<file path="src/rtl/tt_sweep_ctrl.sv">
// tt_sweep_ctrl
//   Sweeps every input vector of an N_IN-input, 1-output combinational
//   function, holds each vector for HOLD cycles, samples the function output
//   into a truth-table register, and compares the finished table against a
//   golden table.
//
// Parameters
//   N_IN  number of function inputs (1..6); table width is 2**N_IN
//   HOLD  cycles each vector is held before sampling (>= 1)
//
// Ports
//   clk          clock, rising edge
//   rst_n        asynchronous active-low reset
//   start_i      single-cycle sweep request (ignored while sweeping)
//   y_i          output of the function under control
//   expected_i   golden table, bit k = expected Y for vector k
//   vec_o        vector driven to the function (MSB = first input)
//   busy_o       sweep in progress
//   done_o       sweep finished, held until the next accepted start
//   table_o      captured table, bit k = y_i sampled for vector k
//   match_o      done_o && (table_o == expected_i)
//
// Optional feature (macro TT_SWEEP_FIRST_FAIL_EN)
//   first_fail_o  first vector whose sample differed from expected_i
//   fail_seen_o   set once any sampled vector has differed
module tt_sweep_ctrl #(
  parameter int unsigned N_IN = 3,
  parameter int unsigned HOLD = 10
) (
  input  logic                  clk,
  input  logic                  rst_n,
  input  logic                  start_i,
  input  logic                  y_i,
  input  logic [2**N_IN-1:0]    expected_i,
  output logic [N_IN-1:0]       vec_o,
  output logic                  busy_o,
  output logic                  done_o,
  output logic [2**N_IN-1:0]    table_o,
  output logic                  match_o
`ifdef TT_SWEEP_FIRST_FAIL_EN
  ,
  output logic [N_IN-1:0]       first_fail_o,
  output logic                  fail_seen_o
`endif
);

  localparam int unsigned TBL_W = 2**N_IN;
  localparam int unsigned CNT_W = (HOLD > 1) ? $clog2(HOLD) : 1;
  localparam logic [CNT_W-1:0] CNT_LAST = CNT_W'(HOLD - 1);
  localparam logic [N_IN-1:0]  VEC_LAST = '1;

  typedef enum logic [1:0] {
    IDLE  = 2'd0,
    DRIVE = 2'd1,
    DONE  = 2'd2
  } state_t;

  state_t            state_q;
  state_t            state_d;
  logic [N_IN-1:0]   vec_q;
  logic [CNT_W-1:0]  cnt_q;
  logic [TBL_W-1:0]  table_q;

  logic accept;
  logic sample;
  logic last_vec;

  // Start is honoured in IDLE and DONE alike; DRIVE never restarts.
  assign accept   = (state_q != DRIVE) && start_i;
  assign sample   = (state_q == DRIVE) && (cnt_q == CNT_LAST);
  assign last_vec = (vec_q == VEC_LAST);

  // State register
  always_ff @(posedge clk or negedge rst_n) begin
    if (!rst_n) begin
      state_q <= IDLE;
    end else begin
      state_q <= state_d;
    end
  end

  // Next-state logic
  always_comb begin
    state_d = state_q;
    unique case (state_q)
      IDLE:    if (start_i) state_d = DRIVE;
      DRIVE:   if (sample && last_vec) state_d = DONE;
      DONE:    if (start_i) state_d = DRIVE;
      default: state_d = IDLE;
    endcase
  end

  // Vector, hold counter and captured table
  always_ff @(posedge clk or negedge rst_n) begin
    if (!rst_n) begin
      vec_q   <= '0;
      cnt_q   <= '0;
      table_q <= '0;
    end else if (accept) begin
      vec_q   <= '0;
      cnt_q   <= '0;
      table_q <= '0;
    end else if (state_q == DRIVE) begin
      if (sample) begin
        table_q[vec_q] <= y_i;
        cnt_q          <= '0;
        // Terminal vector ends the sweep; vec_o parks at 0 in DONE.
        vec_q          <= last_vec ? '0 : vec_q + 1'b1;
      end else begin
        cnt_q <= cnt_q + 1'b1;
      end
    end
  end

`ifdef TT_SWEEP_FIRST_FAIL_EN
  logic [N_IN-1:0] first_fail_q;
  logic            fail_seen_q;

  always_ff @(posedge clk or negedge rst_n) begin
    if (!rst_n) begin
      first_fail_q <= '0;
      fail_seen_q  <= 1'b0;
    end else if (accept) begin
      first_fail_q <= '0;
      fail_seen_q  <= 1'b0;
    end else if (sample && !fail_seen_q && (y_i != expected_i[vec_q])) begin
      first_fail_q <= vec_q;
      fail_seen_q  <= 1'b1;
    end
  end

  assign first_fail_o = first_fail_q;
  assign fail_seen_o  = fail_seen_q;
`endif

  // Output logic
  always_comb begin
    busy_o  = (state_q == DRIVE);
    done_o  = (state_q == DONE);
    vec_o   = vec_q;
    table_o = table_q;
    match_o = (state_q == DONE) && (table_q == expected_i);
  end

endmodule
</file>
<file path="config.mk">
export PLATFORM = asap7
export DESIGN_NAME = tt_sweep_ctrl
export DESIGN_NICKNAME = d
export VERILOG_FILES = /design/src/rtl/tt_sweep_ctrl.sv
export SDC_FILE = /design/constraint.sdc
export NUM_CORES = 1
export LEC_CHECK = 0
export BUFFER_PORTS_ARGS = -buffer_cell BUFx2_ASAP7_75t_R
export CAP_MARGIN = 30
export CORE_AREA = 1 1 7.9 8.1
export CORNER = BC
export CTS_BUF_LIST = BUFx8_ASAP7_75t_R BUFx16f_ASAP7_75t_R
export DETAILED_ROUTE_END_ITERATION = 6
export DIE_AREA = 0 0 8.9 9.1
export PLACE_DENSITY = 0.62
export RECOVER_POWER = 100
export SLEW_MARGIN = 20
export SYNTH_ARGS = -nofsm -noshare
export SYNTH_HDL_FRONTEND = slang
export SYNTH_SLANG_ARGS = --single-unit
</file>
<file path="constraint.sdc">
# times in ps, capacitances in fF
create_clock -name clk -period 190 [get_ports clk]
set_input_delay 28.5 -clock clk [delete_from_list [all_inputs] [get_ports clk]]
set_output_delay 28.5 -clock clk [all_outputs]
set_load 2 [all_outputs]
</file>
### Word level (Yosys, flattened, before mapping)

Index checks and enable logic that the tools add are counted.

* output and inout port bits: 14
* bits of input ports: 12
* word-level logic and storage cells: 43
* register bits: 17

* add/subtract/negate cells: 2
* equality and inequality tests: 8
* muxes and demuxes: 16
* reductions and logical operators: 11
* $lt $le $gt $ge: 2

Operators by type and width (number)
* two-way mux 8 bit: 3
* two-way mux 3 bit: 4
* two-way mux 4 bit: 3
* bitwise mux 8 bit: 1
* == test 8 bit: 1
* inequality test 2 x 1 -> 1 bit, second input constant: 3
* logical AND 1 bit: 5
* adder 4 x 1 -> 4 bit, second input constant: 1
* == test 4 bit, second input constant: 1
* < comparator 3 x 4 -> 1 bit, second input constant: 1
* two-way mux 2 bit: 2
* case mux 2 bit (2 select lines): 1
* AND reduction 2 bit: 2
* nonzero test 2 bit: 2
* adder 3 x 1 -> 3 bit, second input constant: 1
* demux 1 bit (select 3 bit): 1
* == test 3 bit, second input constant: 1
* greater-or-equal comparator 3 x 1 -> 1 bit, second input constant: 1
* == test 2 x 1 -> 1 bit, second input constant: 1
* == test 2 bit, second input constant: 1
* logical NOT 2 bit: 1
* OR reduction 2 bit: 1
* two-way mux 1 bit: 1

### Longest topological paths before layout

Gate-level depths: netlist (run 1).

* word-level depth: 8
* gate-level depth with buffers: 6
* gate-level depth less buffers: 5

### Least setup slack after synthesis (run 1)

No wires, ideal clock.

* kind: register to register
* start point: register state_q[0]
* end point: register table_q[1], in the netlist table_o[1]
* clock period less this slack: 177.6 ps
* data arrival time: 162.9 ps
* data required time: 175.3 ps
* setup slack: 12.4 ps
* setup time: 14.7 ps
* stages on the path, launching flop included: 6
* path buffers: 1
* cell sequence: DFFASRHQNx1 INVx1 AND4x2 BUFx6f AND4x1 AO31x2

* cells in the longest elaborated chain, start to end: 4
* elaborated cells on any way between the ends: 8
* classes of those cells: eq/ne (2); mux (1); reduce/logical (5)

RTL lines
* from (decl): RTL line 58 `state_t state_q;`
* from (signal assigned): RTL line 78 `state_q <= state_d;`
* inequality test 2 x 1 -> 1 bit or == test 2 x 1 -> 1 bit (tied branches): RTL line 69, 70, 103
* logical AND 1 bit, on equally long branches: RTL line 69, 70
* nonzero test 2 bit (no line)
* AND reduction 2 bit (no line)
* to (signal, indexed assignment): RTL line 105 `table_q[vec_q] <= y_i;`
* to (decl): RTL line 62 `logic [TBL_W-1:0] table_q;`

Several ways; a longest one is shown, not always the timed one.
A chain may end at the register's enable or synchronous reset.

### Worst setup path after layout (run 1)

* start point: register table_q[1], in the netlist table_o[1]
* end point: output port match_o

* cells in the longest elaborated chain, start to end: 2

RTL lines
* == test 8 bit: RTL line 142 `match_o = (state_q == DONE) && (table_q == expected_i);`
* logical AND 1 bit: RTL line 142
* to (decl): RTL line 39 `output logic match_o`

No other way between the ends.

==> results of run 1 <==
==> flip-flops by register name, indices dropped and copies added (netlist names) <==
register / cells
cnt_q: 4
vec_o: 3
state_q: 2
table_o: 8
==> timing repair <==
item,CTS,global route
pin swaps,0,1
setup buffers,0,3
gates resized for setup,3,0
setup endpoints to repair,2,2
==> metal layers <==
metal / track usage (%) / wire [µm] / vias up
M7: 0 / 0 / -
M3: 10.4 / 154 / 67
M1: - / - / 499
M4: 1.44 / 24 / 17
M2: 10.5 / 117 / 647
M5: 3.10 / 18 / 0
M6: 0 / 0 / 0
==> path summary, 6_finish.rpt <==
kind / cells after the start / slack (ps) / end / startpoint
max: 4 / -15 / match_o / table_o[1]
min: 1 / 1 / cnt_q[0] / rst_n
max reg2reg: 4 / -0.9 / table_o[4] / cnt_q[2]
min reg2reg: 2 / 55 / table_o[1] / table_o[1]
max in group asynchronous: 1 / 179 / table_o[0] / rst_n
min in group clk: 2 / 12 / state_q[0] / start_i
==> final cells by class <==
type / count / area share [%]
flip-flops and latches: 17 / 29.9
tie cells: 17 / 3.46
repair buffers: 36 / 13.1
multi-input cells: 79 / 40.4
inverters: 17 / 3.46
clock buffers: 3 / 2.44
clock inverters: 1 / 0.203
well taps: 52 / 7.05
==> power by group through the flow <==
stage	logic, W	clock network (W)	registers (W)
final	0.000278	0.000118	0.000188
after detailed placement	0.000275	0	0.000190
after CTS	0.000277	0.000119	0.000188
after floorplan	0.000258	0	0.000173
after global placement	0.000273	0	0.000189
after global routing	0.000290	0.000123	0.000191
==> cells by family after synthesis <==
kind of cell	after synthesis	share of synthesized area (%)
buffers and inverters	25	9.82
AND/OR/NAND/NOR	46	25.9
XOR/XNOR	6	5.73
flip-flops	17	38.4
other	1	0.261
AO/OA/AOI/OAI	27	19.9
==> cells in the final DEF (no fill, tap or decap), types with 5 or more instances in the layout <==
cell / n
BUFx3: 8
AO21x1: 9
XOR2x2: 5
OA21x2: 5
AND2x2: 6
BUFx2: 27
AND4x1: 5
INVx1: 18
AND5x1: 5
DFFASRHQNx1: 17
TIEHIx1: 17
AND3x1: 9
NAND2x1: 6
==> through the flow <==
step | setup TNS [ps] | setup slack [ps] | hold WS (ps) | instance area (µm²) | std cells
3_3_place_gp | 0 | 14.4 | 35.8 | 20.7 | 215
5_1_grt | -34.8 | -18.9 | 2.29 | 21.5 | 222
2_1_floorplan | 0 | 12.4 | 11.6 | 17.5 | 138
6_report | -21.2 | -14.7 | 1.23 | 21.5 | 222
3_5_place_dp | 0 | 13.0 | 36.0 | 20.7 | 215
4_1_cts | -15.6 | -15.6 | 1.53 | 21.3 | 219
==> flow_summary.toml, run 1 <==
[power_and_ir_drop]
seqPwrFrac_pct = 32.2
power_per_cell_area_nw_per_um2 = 27100
vdd_drop_max_mv = 4.47
p_leak_nw = 11.7
combinationalPowerShare_pct = 47.7
sw_frac_of_total_pct = 37.7
power_switching_w = 0.000220
power.internal_w = 0.000364
power_frac_clock_pct = 20.1
power_w = 0.000584

[yosys]
yosysMostFrequentCell = "DFFASRHQNx1"
netlist_area_um2 = 16.8
synth.largest_area_cell = "DFFASRHQNx1"
synthTopCellsByCount = "17 x DFFASRHQNx1, 16 x INVx1, 9 x AND3x1, 9 x AO21x1, 7 x NAND2x1"
synth_flop_cell = "DFFASRHQNx1"
synthCells = 122
synth_top_cells_by_area = "DFFASRHQNx1 38%, XOR2x2 4.8%, AND3x1 4.7%, AO21x1 4.7%, INVx1 4.2%"
async_flop_share_pct = 100
synth_top_area_share_pct = 38.4
yosysWarnings = 1
synth_cell_types = 32
syn_avg_cell_area_um2 = 0.138
yosys_register_bits = 17
seq_area_frac_synth_pct = 38.4

[flow_run]
drv_cap = 0

[worst_setup_path]
required_ps = 162
crit_family = "simple AND/OR/NAND/NOR gates"
path_class = "reg -> out"
worst_path_most_repeated_cell = "AND5x1"
cpPeakStageDelay_ps = 45
critPathCaptureType = "output pin"
worstPathMaxFanout = 2
crit_slowest_cell = "DFFASRHQNx1"
critPathBufInv = 1
worstPathCellList = "XOR2x2 -> AND5x1 -> AND5x1 -> BUFx3"
start_kind = "flip-flop"
arrival_ps = 176

[drt]
antenna_left = 0
routed_wl_um = 314
drtIter0Drc = 60
vias = 1230
drc = 0
dr.pass1.iters = 3
wl_per_cell_um = 1.41
via_per_inst = 5.54

[run_status]
outcome = "finished, violations left"
violations = "negative setup slack"

[floorplan]
rows = 26
pin_count = 26
die_h_um = 9.10
die_area_um2 = 81.0
dieWidth_um = 8.90
core-area_um2 = 48.1
start_util_pct = 34.9

[layout]
postLayoutCoreUtil_pct = 44.7
regArea_um2 = 6.44
areaGrowthSynthToFinish_pct = 28.2
n_fill_cell = 255
fin_nets = 183
final_layout_size_suffix_gt1_share_pct = 40.6
antenna_cells = 0
multiInputGateArea_um2 = 8.69

[sta]
maxSlewViolCount = 0
clock_skew_ps = 1.30
setup_ws_ps = -14.7
worstMarginPinSlew_ps = 77.5
layout_min_cycle_time_ps = 205
max_freq_mhz = 4880
setup_violations = 3
post-route-period-util_pct = 108
hold_viol_final = 0
slew_headroom_pct = 75.8
rsz0062_at_grt = "yes"

[clocking]
cts_hold_buf = 0
cts-root-buf = "BUFx8"
clk_pin_slew_ps = 11
clock_latency_ps = 33
htree_num_levels = 1
cts_tree = "built"
cts_sinks = 17
cts_made_buffers = 3
clock_path_buffers = 2

[placed_design]
portBuffers = 25
dpl.hpwl_um = 255
gp_congestion = 0.519

[global_route]
first_global_vias = 1182
grt_start_max_net_pins = 18
grt_pass1_wl_um = 522
grt-ovfl-total = 0
grtUsageTotal_pct = 5.19

[hold_path]
hold_path.class = "in -> async"
No activity file was read; power rests on OpenSTA's default activity.
==> run 2: changes to the inputs <==
Settings changed: CORE_AREA 1 1 7.9 8.1 to 1 1 8.1 8.3, DIE_AREA 0 0 8.9 9.1 to 0 0 9.1 9.3, PLACE_DENSITY 0.62 to 0.6.
==> run 2 against run 1 <==
Against the previous run: the run still ends with negative setup slack unresolved; total power increased by 0.66%; setup slack improved by 1.2 ps; combinational power is 6% higher; routed wire length grew 2.9%; global-route usage decreased by 0.36 points; clock power about the same; cell area increased by 0.47%; count of clock-buffer cells in the layout is the same; critical path depth unchanged; sequential share of layout area fell by 0.14 points; cell count rose by 0.45%; critical endpoint unchanged; highest routed layer unchanged.
==> flow_summary.toml, run 2 (synthesized netlist as in run 1, its figures left out) <==
[floorplan]
dieWidth_um = 9.10
die_area_um2 = 84.6
pin_count = 26
start_util_pct = 33.8
core-area_um2 = 49.7
die_h_um = 9.30
rows = 26

[drt]
drc = 0
drtIter0Drc = 53
vias = 1267
wl_per_cell_um = 1.45
wl_m3_um = 160
routed_wl_um = 323
m2_length_um = 117
via_per_inst = 5.68
dr.pass1.iters = 2
dr_wl_m4_um = 28
antenna_left = 0

[placed_design]
portBuffers = 25
gp_congestion = 0.511
dpl.hpwl_um = 260
place_inst = 216
pre_cts_ws_ps = 17.3

[sta]
layout_min_cycle_time_ps = 204
worstMarginPinSlew_ps = 68.5
setup_ws_ps = -13.5
setup_violations = 2
maxSlewViolCount = 0
hold_viol_final = 0
slew_headroom_pct = 78.6
rsz0062_at_grt = "yes"
max_freq_mhz = 4910
post-route-period-util_pct = 107
setup_tns_ps = -19.5
clock_skew_ps = 1.27

[clocking]
cts-root-buf = "BUFx8"
clock_path_buffers = 2
clk_pin_slew_ps = 11
clock_latency_ps = 33
cts_hold_buf = 0
cts_sinks = 17
cts_tree = "built"
htree_num_levels = 1
cts_made_buffers = 3

[global_route]
first_global_vias = 1211
grt_pass1_wl_um = 531
grt_start_max_net_pins = 18
grtUsageTotal_pct = 4.83
grt-ovfl-total = 0

[power_and_ir_drop]
vdd_drop_max_mv = 5.50
power_per_cell_area_nw_per_um2 = 27200
p_leak_nw = 11.9

[layout]
final_cell_mix = "27 x BUFx2, 17 x INVx1, 17 x DFFASRHQNx1, 17 x TIEHIx1, 10 x BUFx3"
final_common_cell = "BUFx2"
fin_nets = 184
instances_no_fill = 223
antenna_cells = 0
final_layout_size_suffix_gt1_share_pct = 41.5
largest_reg_flops = 8
areaGrowthSynthToFinish_pct = 28.8

[run_status]
outcome = "finished, violations left"
violations = "negative setup slack"

[worst_setup_path]
worstPathMaxFanout = 2
required_ps = 162
path_class = "reg -> out"
critPathCaptureType = "output pin"
r2r_slack_ps = 2
start_kind = "flip-flop"
arrival_ps = 175

[flow_run]
drv_cap = 0

[hold_path]
hold_path.class = "in -> async"
[run 2: repair_timing]
item / 4_1_cts / 5_1_grt
pin swaps: 0 / 1
endpoints found under the setup margin: 2 / 2
setup buffers: 1 / 2
resized for setup: 3 / 2
[run 2: worst max-delay path, stage by stage (launching register included)]
cell and delay [ps]:
DFFASRHQNx1 44, XOR2x2 27, AND5x1 30, AND5x1 27
BUFx3 14
[run 2: final timing paths]
path / from / cells after the start / to
max reg2reg: state_q[0] / 5 / table_o[4]
min reg2reg: table_o[1] / 2 / table_o[1]
max in group asynchronous: rst_n / 1 / table_o[4]
max: table_o[1] / 4 / match_o
min in group clk: start_i / 2 / state_q[0]
min: rst_n / 1 / vec_o[0]
[run 2: layout make-up]
| class | instances | area (µm²) |
|---|---|---|
| Fill cell | 255 | 28.0 |
| Multi-Input combinational cell | 79 | 8.75 |
| Sequential cell | 17 | 6.44 |
| Timing Repair Buffer | 37 | 2.84 |
| Tap cell | 52 | 1.52 |
| Inverter | 17 | 0.758 |
| Tie cell | 17 | 0.744 |
| Clock buffer | 3 | 0.525 |
| Clock inverter | 1 | 0.0437 |
[run 2: per-stage QoR]
step,cell area (µm²),power [W],hold slack (ps),util (%)
6_report,21.6,0.000588,0.455,43.5
5_1_grt,21.6,0.000609,1.79,43.5
4_1_cts,21.5,0.000591,1.85,43.2
3_5_place_dp,20.7,0.000471,35.9,41.7
3_3_place_gp,20.7,0.000466,35.6,41.7
2_1_floorplan,17.5,0.000431,11.6,-
[run 2: power breakdown]
| group | total, W | switching (W) | internal, W |
|---|---|---|---|
| combinational | 0.000294 | 0.000147 | 0.000146 |
| sequential | 0.000177 | 0.0000297 | 0.000147 |
| clock | 0.000117 | 0.0000442 | 0.0000727 |
| total | 0.000588 | 0.000221 | 0.000366 |
[run 2: per-layer routing]
layer	vias to the layer above	part of all wire (%)	GRT usage, %
M5	0	5.0	2.30
M3	73	50	9.73
M2	680	36	10.3
M7	-	0	0
M1	501	-	-
M6	0	0	0
M4	13	8.7	1.16
==> run 3: changes to the inputs <==
==> constraint.sdc (replaced) <==
# times in ps, capacitances in fF
create_clock -name clk -period 190 [get_ports clk]
set_input_delay 9.5 -clock clk [delete_from_list [all_inputs] [get_ports clk]]
set_output_delay 9.5 -clock clk [all_outputs]
set_load 2 [all_outputs]
==> run 3 against run 2 <==
Against the previous run: the run now ends clean; global-route usage grew 0.060 points; routed wire length grew 0.31%; largest power group unchanged; non-clock buffer count up 1; count of clock-buffer cells in the layout did not move.
==> flow_summary.toml, run 3 (synthesized netlist as in run 1, its figures left out) <==
[run_status]
outcome = "finished, final reports clean"

[drt]
routed_wl_um = 324
via_per_inst = 5.59
wl_per_cell_um = 1.45
vias = 1253
drtIter0Drc = 45
m2_length_um = 123
antenna_left = 0
dr.pass1.iters = 2
wl_m3_um = 162
drc = 0
dr_wl_m4_um = 20

[clocking]
cts-root-buf = "BUFx8"
cts_sinks = 17
clock_latency_ps = 33
cts_tree = "built"
cts_made_buffers = 3
clk_pin_slew_ps = 11
clock_path_buffers = 2
htree_num_levels = 1

[power_and_ir_drop]
power_per_cell_area_nw_per_um2 = 27300
vdd_drop_max_mv = 4.29
p_leak_nw = 11.8

[hold_path]
min_from = "y_i"
hold_path.class = "in -> reg"

[sta]
slew_headroom_pct = 74.6
setup_violations = 0
setup_tns_ps = 0
layout_min_cycle_time_ps = 186
rsz0062_at_grt = "no"
maxSlewViolCount = 0
hold_viol_final = 0
worstMarginPinSlew_ps = 81.2
whs_ps = 2.77
max_freq_mhz = 5380
post-route-period-util_pct = 97.8
clock_skew_ps = 1.32

[global_route]
grtUsageTotal_pct = 4.89
grt-ovfl-total = 0
first_global_vias = 1147
grt_start_max_net_pins = 18
grt_pass1_wl_um = 518

[worst_setup_path]
start_kind = "flip-flop"
cpPeakStageDelay_ps = 54
path_class = "reg -> reg"
critPathCaptureType = "flip-flop"
reg2reg_from = "cnt_q[3]"
crit_slowest_cell = "AND4x1"
worstPathMaxFanout = 14
crit_start = "cnt_q[3]"
required_ps = 210
worstPathCellList = "NOR2x1 -> AND4x1 -> AND5x1 -> OA21x2"
arrival_ps = 205

[floorplan]
pin_count = 26
dieWidth_um = 9.10
start_util_pct = 33.8
die_area_um2 = 84.6
core-area_um2 = 49.7
die_h_um = 9.30
rows = 26

[placed_design]
dpl.hpwl_um = 264
gp_congestion = 0.506
portBuffers = 25

[layout]
fin_nets = 185
largest_reg_flops = 8
final_cell_mix = "29 x BUFx2, 18 x INVx1, 17 x DFFASRHQNx1, 17 x TIEHIx1"
areaGrowthSynthToFinish_pct = 28.8
antenna_cells = 0
final_common_cell = "BUFx2"
final_layout_size_suffix_gt1_share_pct = 40.7

[flow_run]
drv_cap = 0
==> run 3: final cells by class <==
class | instances | area (µm²)
Timing Repair Buffer | 38 | 2.90
Fill cell | 239 | 28.1
Multi-Input combinational cell | 79 | 8.69
Tap cell | 52 | 1.52
Sequential cell | 17 | 6.44
Inverter | 17 | 0.744
Clock inverter | 1 | 0.0437
Clock buffer | 3 | 0.525
Tie cell | 17 | 0.744
==> run 3: metal layers <==
metal	vias to the layer above	share of wire [%]	global-route usage, %
M1	503	-	-
M2	664	38	10.3
M3	67	50	9.99
M4	19	6.2	0.805
M5	0	5.6	2.70
M6	0	0	0
M7	-	0	0
==> run 3: what timing repair did <==
item | CTS | global route
resized for setup | 0 | 2
setup buffers | 1 | 0
hold buffers | 3 | 0
hold endpoints to repair | 19 | 0
endpoints found under the setup margin | 1 | 1
==> run 3: critical path: cells and delay by family (launching register included) <==
| family | cells | cell delay, ps |
|---|---|---|
| AO/OA/AOI/OAI | 1 | 17 |
| flip-flops | 1 | 53 |
| AND/OR/NAND/NOR | 3 | 100 |
==> run 3: where the power goes <==
part,internal [W],switching (W),total [W]
clock network,0.0000727,0.0000431,0.000116
logic,0.000146,0.000151,0.000297
registers,0.000147,0.0000291,0.000177
total,0.000366,0.000223,0.000590
==> run 3: stage by stage <==
stage          util, %  area (µm²)  total power [W]  setup WS, ps  std cells
2_1_floorplan        -        17.5         0.000431          12.4        138
4_1_cts           43.5        21.6         0.000593         0.635        224
6_report          43.5        21.6         0.000590          4.27        224
3_5_place_dp      41.7        20.7         0.000474          19.0        216
3_3_place_gp      41.7        20.7         0.000469          20.8        216
5_1_grt           43.5        21.6         0.000606         0.761        224
==> run 3: path summary, 6_finish.rpt <==
path                       slack, ps          to  cells past startpoint
hold reg to reg                   54  table_o[1]                      2
min in group asynchronous          5  state_q[1]                      3
setup / recovery                   4  table_o[4]                      4
setup reg to reg                   4  table_o[4]                      4
max in group asynchronous        174  state_q[0]                      3
hold / removal                     3  table_o[1]                      3
